File: config.mk
export PLATFORM = asap7
export DESIGN_NAME = stopwatch_ctrl
export DESIGN_NICKNAME = d
export VERILOG_FILES = /design/src/rtl/stopwatch_pkg.sv /design/src/rtl/stopwatch_ctrl_press_timer.sv /design/src/rtl/stopwatch_ctrl.sv
export SDC_FILE = /design/constraint.sdc
export NUM_CORES = 1
export LEC_CHECK = 0
export BUFFER_PORTS_ARGS = -buffer_cell BUFx2_ASAP7_75t_R
export CAP_MARGIN = 20
export CORE_AREA = 1 1 5.1 5.3
export CORNER = WC
export DETAILED_ROUTE_END_ITERATION = 16
export DIE_AREA = 0 0 6.1 6.3
export GPL_TIMING_DRIVEN = 0
export MAX_ROUTING_LAYER = M5
export PLACE_DENSITY_LB_ADDON = 0.25
export SYNTH_ARGS = -nofsm -noshare
export SYNTH_HDL_FRONTEND = slang
export SYNTH_SLANG_ARGS = --single-unit
File: constraint.sdc
# times in ps, capacitances in fF
create_clock -name clk -period 270 [get_ports clk]
set_input_delay 40.5 -clock clk [delete_from_list [all_inputs] [get_ports clk]]
set_output_delay 40.5 -clock clk [all_outputs]
set_load 2 [all_outputs]
File: src/rtl/stopwatch_pkg.sv
// stopwatch_pkg: shared state encoding and ms-to-cycle sizing for the stopwatch blocks.
package stopwatch_pkg;

    typedef enum logic [1:0] {SW_IDLE, SW_RUN, SW_LAP, SW_PAUSE} sw_state_e;

    function automatic int ms_to_cycles(input int clk_freq, input int ms);
        return clk_freq / 1000 * ms;
    endfunction

endpackage

File: src/rtl/stopwatch_ctrl_press_timer.sv
// press_timer: saturating hold counter with a one-shot pulse when the hold reaches CYC cycles.
module press_timer #(
    parameter int CYC = 2
) (
    input  logic clk,
    input  logic reset_n,
    input  logic level,
    output logic long_evt
);

    localparam int W = $clog2(CYC + 1);
    localparam logic [W-1:0] CYC_W = W'(CYC);

    logic [W-1:0] cnt;

    if (CYC < 2) begin : g_bad_cyc
        $error("press_timer: CYC must be >= 2");
    end

    // Saturation stops the count at CYC, so the pulse cannot repeat within one press.
    always_ff @(posedge clk) begin
        if (!reset_n) begin
            cnt      <= '0;
            long_evt <= 1'b0;
        end else begin
            cnt      <= !level ? '0 : (cnt == CYC_W) ? cnt : cnt + 1'b1;
            long_evt <= level && cnt == CYC_W - 1'b1;
        end
    end

endmodule

File: src/rtl/stopwatch_ctrl.sv
// stopwatch_ctrl: Idle/Run/Lap/Pause sequencer driven by start/stop and lap/reset button levels.
// Long-press clear is built only when STOPWATCH_CTRL_LONGPRESS_EN is defined.
module stopwatch_ctrl
    import stopwatch_pkg::*;
#(
    parameter int CLK_FREQ      = 25_000_000,
    parameter int LONG_PRESS_MS = 1000
) (
    input  logic       clk,
    input  logic       reset_n,
    input  logic       btn_ss,
    input  logic       btn_lr,
    output logic       run,
    output logic       lap_hold,
    output logic       clear,
    output logic [1:0] state_o
);

    localparam int LONG_CYC = ms_to_cycles(CLK_FREQ, LONG_PRESS_MS);

    sw_state_e state, state_nxt;
    logic      ss_q, lr_q, clear_q, clear_nxt;
    logic      ss_rise, lr_rise, long_evt;

    assign ss_rise = btn_ss & ~ss_q;
    assign lr_rise = btn_lr & ~lr_q;

`ifdef STOPWATCH_CTRL_LONGPRESS_EN
    press_timer #(.CYC(LONG_CYC)) u_press_timer (
        .clk     (clk),
        .reset_n (reset_n),
        .level   (btn_lr),
        .long_evt(long_evt)
    );
`else
    assign long_evt = 1'b0 && (LONG_CYC > 0);
`endif

    always_ff @(posedge clk) begin
        if (!reset_n) begin
            state   <= SW_IDLE;
            ss_q    <= 1'b0;
            lr_q    <= 1'b0;
            clear_q <= 1'b0;
        end else begin
            state   <= state_nxt;
            ss_q    <= btn_ss;
            lr_q    <= btn_lr;
            clear_q <= clear_nxt;
        end
    end

    // A long press outranks both rises; a lap/reset rise coinciding with start/stop is dropped.
    always_comb begin
        state_nxt = state;
        clear_nxt = 1'b0;
        if (long_evt) begin
            state_nxt = SW_IDLE;
            clear_nxt = 1'b1;
        end else if (ss_rise) begin
            state_nxt = (state == SW_RUN || state == SW_LAP) ? SW_PAUSE : SW_RUN;
        end else if (lr_rise) begin
            case (state)
                SW_RUN:   state_nxt = SW_LAP;
                SW_LAP:   state_nxt = SW_RUN;
                SW_PAUSE: begin
                    state_nxt = SW_IDLE;
                    clear_nxt = 1'b1;
                end
                default:  state_nxt = state;
            endcase
        end
    end

    always_comb begin
        run      = state == SW_RUN || state == SW_LAP;
        lap_hold = state == SW_LAP;
        clear    = clear_q;
        state_o  = state;
    end

endmodule

==> results of run 1 <==
-- routing by layer --
layer / track usage / vias up / routed length [µm]
M7: - / - / 0
M6: - / 0 / 0
M2: 0.0347 / 121 / 19
M4: 0.0298 / 8 / 6
M1: - / 111 / -
M5: 0.00762 / 0 / 3
M3: 0.0464 / 12 / 30
-- per-stage QoR --
step	utilization	setup TNS, ps
floorplan	-	0
detailed placement	0.302	0
CTS	0.352	-46.0
global placement	0.302	0
global route	0.352	-87.6
finish	0.352	-47.2
-- worst max-delay path by stage --
stage,cells after the start,slack (ps),start,end
3_5_place_dp,4,1,state_o[0],state_o[1]
2_1_floorplan,4,8,state_o[0],state_o[1]
4_1_cts,2,-19,state_o[0],run
5_1_grt,2,-27,state_o[0],run
3_3_place_gp,4,0.2,state_o[0],state_o[1]
6_report,2,-17,state_o[0],run
-- layout make-up --
cell class                      count  area (µm²)
Sequential cell                     5        1.46
Timing Repair Buffer               12        1.11
Multi-Input combinational cell     16        1.71
Fill cell                          90        10.6
Tap cell                           30       0.875
Buffer                              1       0.146
Clock buffer                        4       0.292
Inverter                            3       0.190
-- state kept, by name, indices dropped and copies added (netlist names) --
register  count
clear         1
lr_q          1
ss_q          1
state_o       2
-- report_power, final --
group          switching [µW]  leakage [µW]  total [µW]  internal, µW
combinational            4.16        0.0604        11.8          7.59
sequential               1.08        0.0138        19.4          18.3
clock                    7.17       0.00377        18.7          11.5
total                    12.4        0.0780        49.9          37.4
-- repair_timing --
item / CTS / global route
endpoints found under the setup margin: 2 / 4
hold buffers: 0 / 0
resized for setup: 6 / 0
setup buffers: 4 / 0
pin swaps: 1 / 0
-- synth_stat cells --
master    n  area (µm²)
AND2x2    4       0.350
AND2x4    1       0.146
AND4x1    1       0.102
AO32x1    1       0.117
BUFx6f    1       0.146
DFFHQNx1  5        1.46
INVx1     1      0.0437
INVx2     1      0.0583
INVx4     1      0.0875
NAND2x1   2       0.175
NOR2x1    2       0.175
OA211x2   1       0.117
OA21x2    2       0.204
XNOR2x2   1       0.160
XOR2x2    1       0.160
-- worst reg2reg max path, stage by stage, from the launching register on --
cell	delay, ps
DFFHQNx1	105
BUFx2	53
NOR2x1	23
NAND2x1	15
OA211x2	54
BUFx6f	27
-- logic make-up (layout without fill, tap and decap cells) --
family          after synthesis  after routing  synth area share
xor+xnor                      2              2            0.0917
flops                         5              5             0.417
buf+inv                       4             20            0.0958
simple gates                 10             10             0.271
compound gates                4              4             0.125
==> qor.yml, run 1 <==
failed_checks: "setup timing"
ff2ff_path_depth: 5
slew_viol_final: 0
viasPerCell: 3.55
grt_max_degree: 6
endpoint_kind: "primary output"
fin_skew_ps: 2.27
synth-seq-cells: 5
htreeDepth: 1
ys_types: 15
grt.overflow.total: 0
r2r-start: "state_o[0]"
grt_use_total: 0.0310
wirelength_um: 61
setup_violations: 4
outcome: "complete, but fails checks"
antenna_cells: 0
cts_tree: "done"
place_hpwl_um: 46.7
synth_nets: 29
leakage_uw: 0.0780
cts_sinks: 5
cp_slowest_cell: "DFFHQNx1"
slew-limit-headroom: 0.749
critical-path-top-delay-family: "flip-flops"
hold_class: "in2reg"
power_uw: 49.9
crit_chain: "XOR2x2 -> BUFx6f"
core_um2: 16.4
cts_buffer_depth: 2
dp_cells: 63
root_buffer: "BUFx2"
power_density_nw_per_um2: 8650
regToRegSetupSlack_ps: -11
die_area_um2: 38.4
gp_routability_congestion: 0.472
ir_worst_vdd_mv: 2.00
synth_area_per_cell_um2: 0.140
die_h_um: 6.30
dpl_worst_slack_ps: 1.14
fmax_mhz: 3480
cp.required_ps: 230
numPortBuffers: 8
fin_crit_sh: 1.06
crit_type: "reg2out"
cts.clk_slew.worst_paths_ps: 19
wl_per_cell_um: 0.859
std_cell_rows: 15
grt_pass1_vias: 270
start_util: 0.213
io_pins: 9
post-route-cell-area_um2: 5.77
drc_errors: 0
layout_commonest_cell: "BUFx2"
fin_crit_ps: 287
drv_cap: 0
slowest_delay_ps: 105
cts_made_buffers: 3
die_w_um: 6.10
path_buf_inv: 1
insertion_delay_ps: 52
holdCritStartpoint: "btn_lr"
max_slew.worst_pin.slew_ps: 80.2
vias: 252
grt_pass1_wl_um: 107
syn_inst: 25
syn_area_um2: 3.50
min_path_cells: 2
grt_setup_unrepaired: "yes"
syn_to_final_growth_pct: 65.0
r2r_end: "state_o[1]"
final_cells: 71
final_cell_mix: "12 x BUFx2, 5 x DFFHQNx1, 4 x AND2x2, 4 x BUFx6f"
dr.pass1.iters: 2
drive_gt1_frac: 0.707
num-nets-final: 46
arrival_ps: 247
ys_warn_count: 1
ys_seq_area_frac: 0.417
critPathLaunchType: "flop"
placed_area_um2: 4.96
fin_hold_ws_ps: 22.2
ant_nets: 0
crit_fanout: 4
hold-path-endpoint: "lr_q"
hold_violations: 0
timing.final.ws_setup_ps: -17.3
initialDrtViolationCount: 1
Note: power is estimated with default switching activity, not from simulation.
==> inputs of run 2 (changes only) <==
--- a/config.mk
+++ b/config.mk
@@ -14,6 +14,7 @@
 export GPL_TIMING_DRIVEN = 0
 export MAX_ROUTING_LAYER = M5
 export PLACE_DENSITY_LB_ADDON = 0.25
+export SKIP_CTS_REPAIR_TIMING = 1
 export SYNTH_ARGS = -nofsm -noshare
 export SYNTH_HDL_FRONTEND = slang
 export SYNTH_SLANG_ARGS = --single-unit
==> run 2 against run 1 <==
  * The flow still finishes with violations (setup timing)
  * Via count up 0.40%
  * Critical endpoint unchanged
  * Cell count decreased by 2.8%
  * Critical path type unchanged
  * Clock-buffer cell count unchanged
  * Highest routed layer unchanged
==> qor.yml, run 2 (same netlist as run 1, synthesis figures left out) <==
cts_sinks: 5  # unchanged
route.m4.wl_um: 6  # unchanged
wirelength_um: 59  # -3.3%
outcome: "complete, but fails checks"
hold_class: "in2reg"
grt_setup_unrepaired: "yes"
fin_crit_ps: 295  # +7.60 ps
drt-m2-wl_um: 20  # +5.3%
slew-limit-headroom: 0.765  # +0.0155
fmax_mhz: 3390  # -2.6%
wl_per_cell_um: 0.855  # -0.48%
min_path_cells: 2  # unchanged
post-route-cell-area_um2: 5.57  # -3.5%
grt_use_total: 0.0278  # -0.00325
numPortBuffers: 8  # unchanged
max_slew.worst_pin.slew_ps: 75.2  # -4.97 ps
antenna_cells: 0  # unchanged
power_density_nw_per_um2: 8810  # +1.9%
place_hpwl_um: 46.7  # unchanged
std_cell_rows: 15  # unchanged
fin_skew_ps: 2.25  # -0.0260 ps
drive_gt1_frac: 0.718  # +0.0106
insertion_delay_ps: 52  # about the same
syn_to_final_growth_pct: 59.2
initialDrtViolationCount: 1  # unchanged
p_int_uw: 36.8  # -1.7%
cts.clk_slew.worst_paths_ps: 19  # about the same
drv_cap: 0  # unchanged
hold_violations: 0  # unchanged
holdCritStartpoint: "btn_lr"
die_w_um: 6.10  # unchanged
critPathLaunch: "state_o[0]"
grt.overflow.total: 0  # unchanged
power_frac_comb: 0.220  # -0.017
p_sw_uw: 12.2  # -1.7%
failed_checks: "setup timing"
core_um2: 16.4  # unchanged
r2r_end: "state_o[1]"
wl_m3_um: 28  # -6.7%
crit_type: "reg2out"
dr.pass1.iters: 2  # unchanged
p_sw_frac: 0.249  # about the same
dp_cells: 63  # unchanged
cp.required_ps: 230  # about the same
critPathLaunchType: "flop"
final_cell_mix: "11 x BUFx2, 4 x AND2x2, 4 x DFFHQNx1, 3 x BUFx6f"
final_cells: 69  # -2.8%
seqPwrFrac: 0.400  # +0.011
r2r-start: "state_o[0]"
power_uw: 49.1  # -1.7%
vias: 253  # +0.40%
setup_violations: 3  # -1
die_h_um: 6.30  # unchanged
drc_errors: 0  # unchanged
viasPerCell: 3.67  # +3.3%
leakage_uw: 0.0719  # -7.8%
slew_viol_final: 0  # unchanged
ant_nets: 0  # unchanged
arrival_ps: 254  # +8 ps
fin_crit_sh: 1.09  # +0.0281
crit_fanout: 5  # +1
num-nets-final: 44  # -4.3%
layout_commonest_cell: "BUFx2"
multiInputGateArea_um2: 1.71  # unchanged
grt_max_degree: 7  # +1
endpoint_kind: "primary output"
gp_routability_congestion: 0.472  # unchanged
utilization: 0.340  # -0.0124
die_area_um2: 38.4  # unchanged
fillers: 87  # -3.3%
regToRegSetupSlack_ps: -14  # -3 ps
grt_pass1_vias: 230  # -15%
htreeDepth: 1  # unchanged
tns_ps: -55.5  # -8.30 ps
ir_worst_vdd_mv: 1.97  # -1.3%
cts_made_buffers: 3  # unchanged
start_util: 0.213  # unchanged
cp-endpoint: "run"
largest_register_ff_count: 2  # unchanged
root_buffer: "BUFx2"
placed_area_um2: 4.96  # unchanged
cts_tree: "done"
power_frac_clock: 0.381  # +0.006
ff2ff_path_depth: 5  # unchanged
timing.final.ws_setup_ps: -24.9  # -7.60 ps
regArea_um2: 1.47  # +1.0%
grt_pass1_wl_um: 94  # -12%
io_pins: 9  # unchanged
cts_buffer_depth: 2  # unchanged
==> run 2: critical path: stages, from the launching register on <==
cell and delay, ps:
DFFHQNx2 114, XOR2x2 63, BUFx6f 25
==> run 2: worst min path at each step <==
stage / endpoint / slack [ps]
2_1_floorplan: clear / 44
3_3_place_gp: lr_q / 81
3_5_place_dp: lr_q / 81
4_1_cts: lr_q / 22
5_1_grt: lr_q / 19
6_report: lr_q / 22
==> run 2: metal layers <==
metal,share of wire,global-route usage,vias to the layer above
M1,-,-,107
M2,0.34,0.0317,124
M3,0.47,0.0391,14
M4,0.10,0.0287,8
M5,0.068,0.00762,0
M6,0,-,0
M7,0,-,-
==> run 2: layout make-up <==
| type | count | area share |
|---|---|---|
| Timing Repair Buffer | 10 | 0.160 |
| Tap cell | 30 | 0.157 |
| Multi-Input combinational cell | 16 | 0.306 |
| Inverter | 3 | 0.0340 |
| Clock buffer | 4 | 0.0524 |
| Sequential cell | 5 | 0.264 |
| Buffer | 1 | 0.0262 |
==> run 2: per-stage QoR <==
| step | worst slack [ps] | hold WS, ps |
|---|---|---|
| final | -24.9 | 22.4 |
| after global routing | -32.0 | 19.2 |
| after CTS | -39.9 | 21.8 |
| after detailed placement | 1.14 | 80.6 |
| after global placement | 0.217 | 80.5 |
| after floorplan | 7.66 | 43.8 |
==> run 2: power by group through the flow <==
stage                     clock (µW)  combinational [µW]  sequential, µW
final                           18.7                10.8            19.6
after global routing            19.9                11.2            19.7
after CTS                       19.0                8.97            19.7
after detailed placement           0                8.95            20.1
after global placement             0                8.92            20.1
after floorplan                    0                6.33            20.0
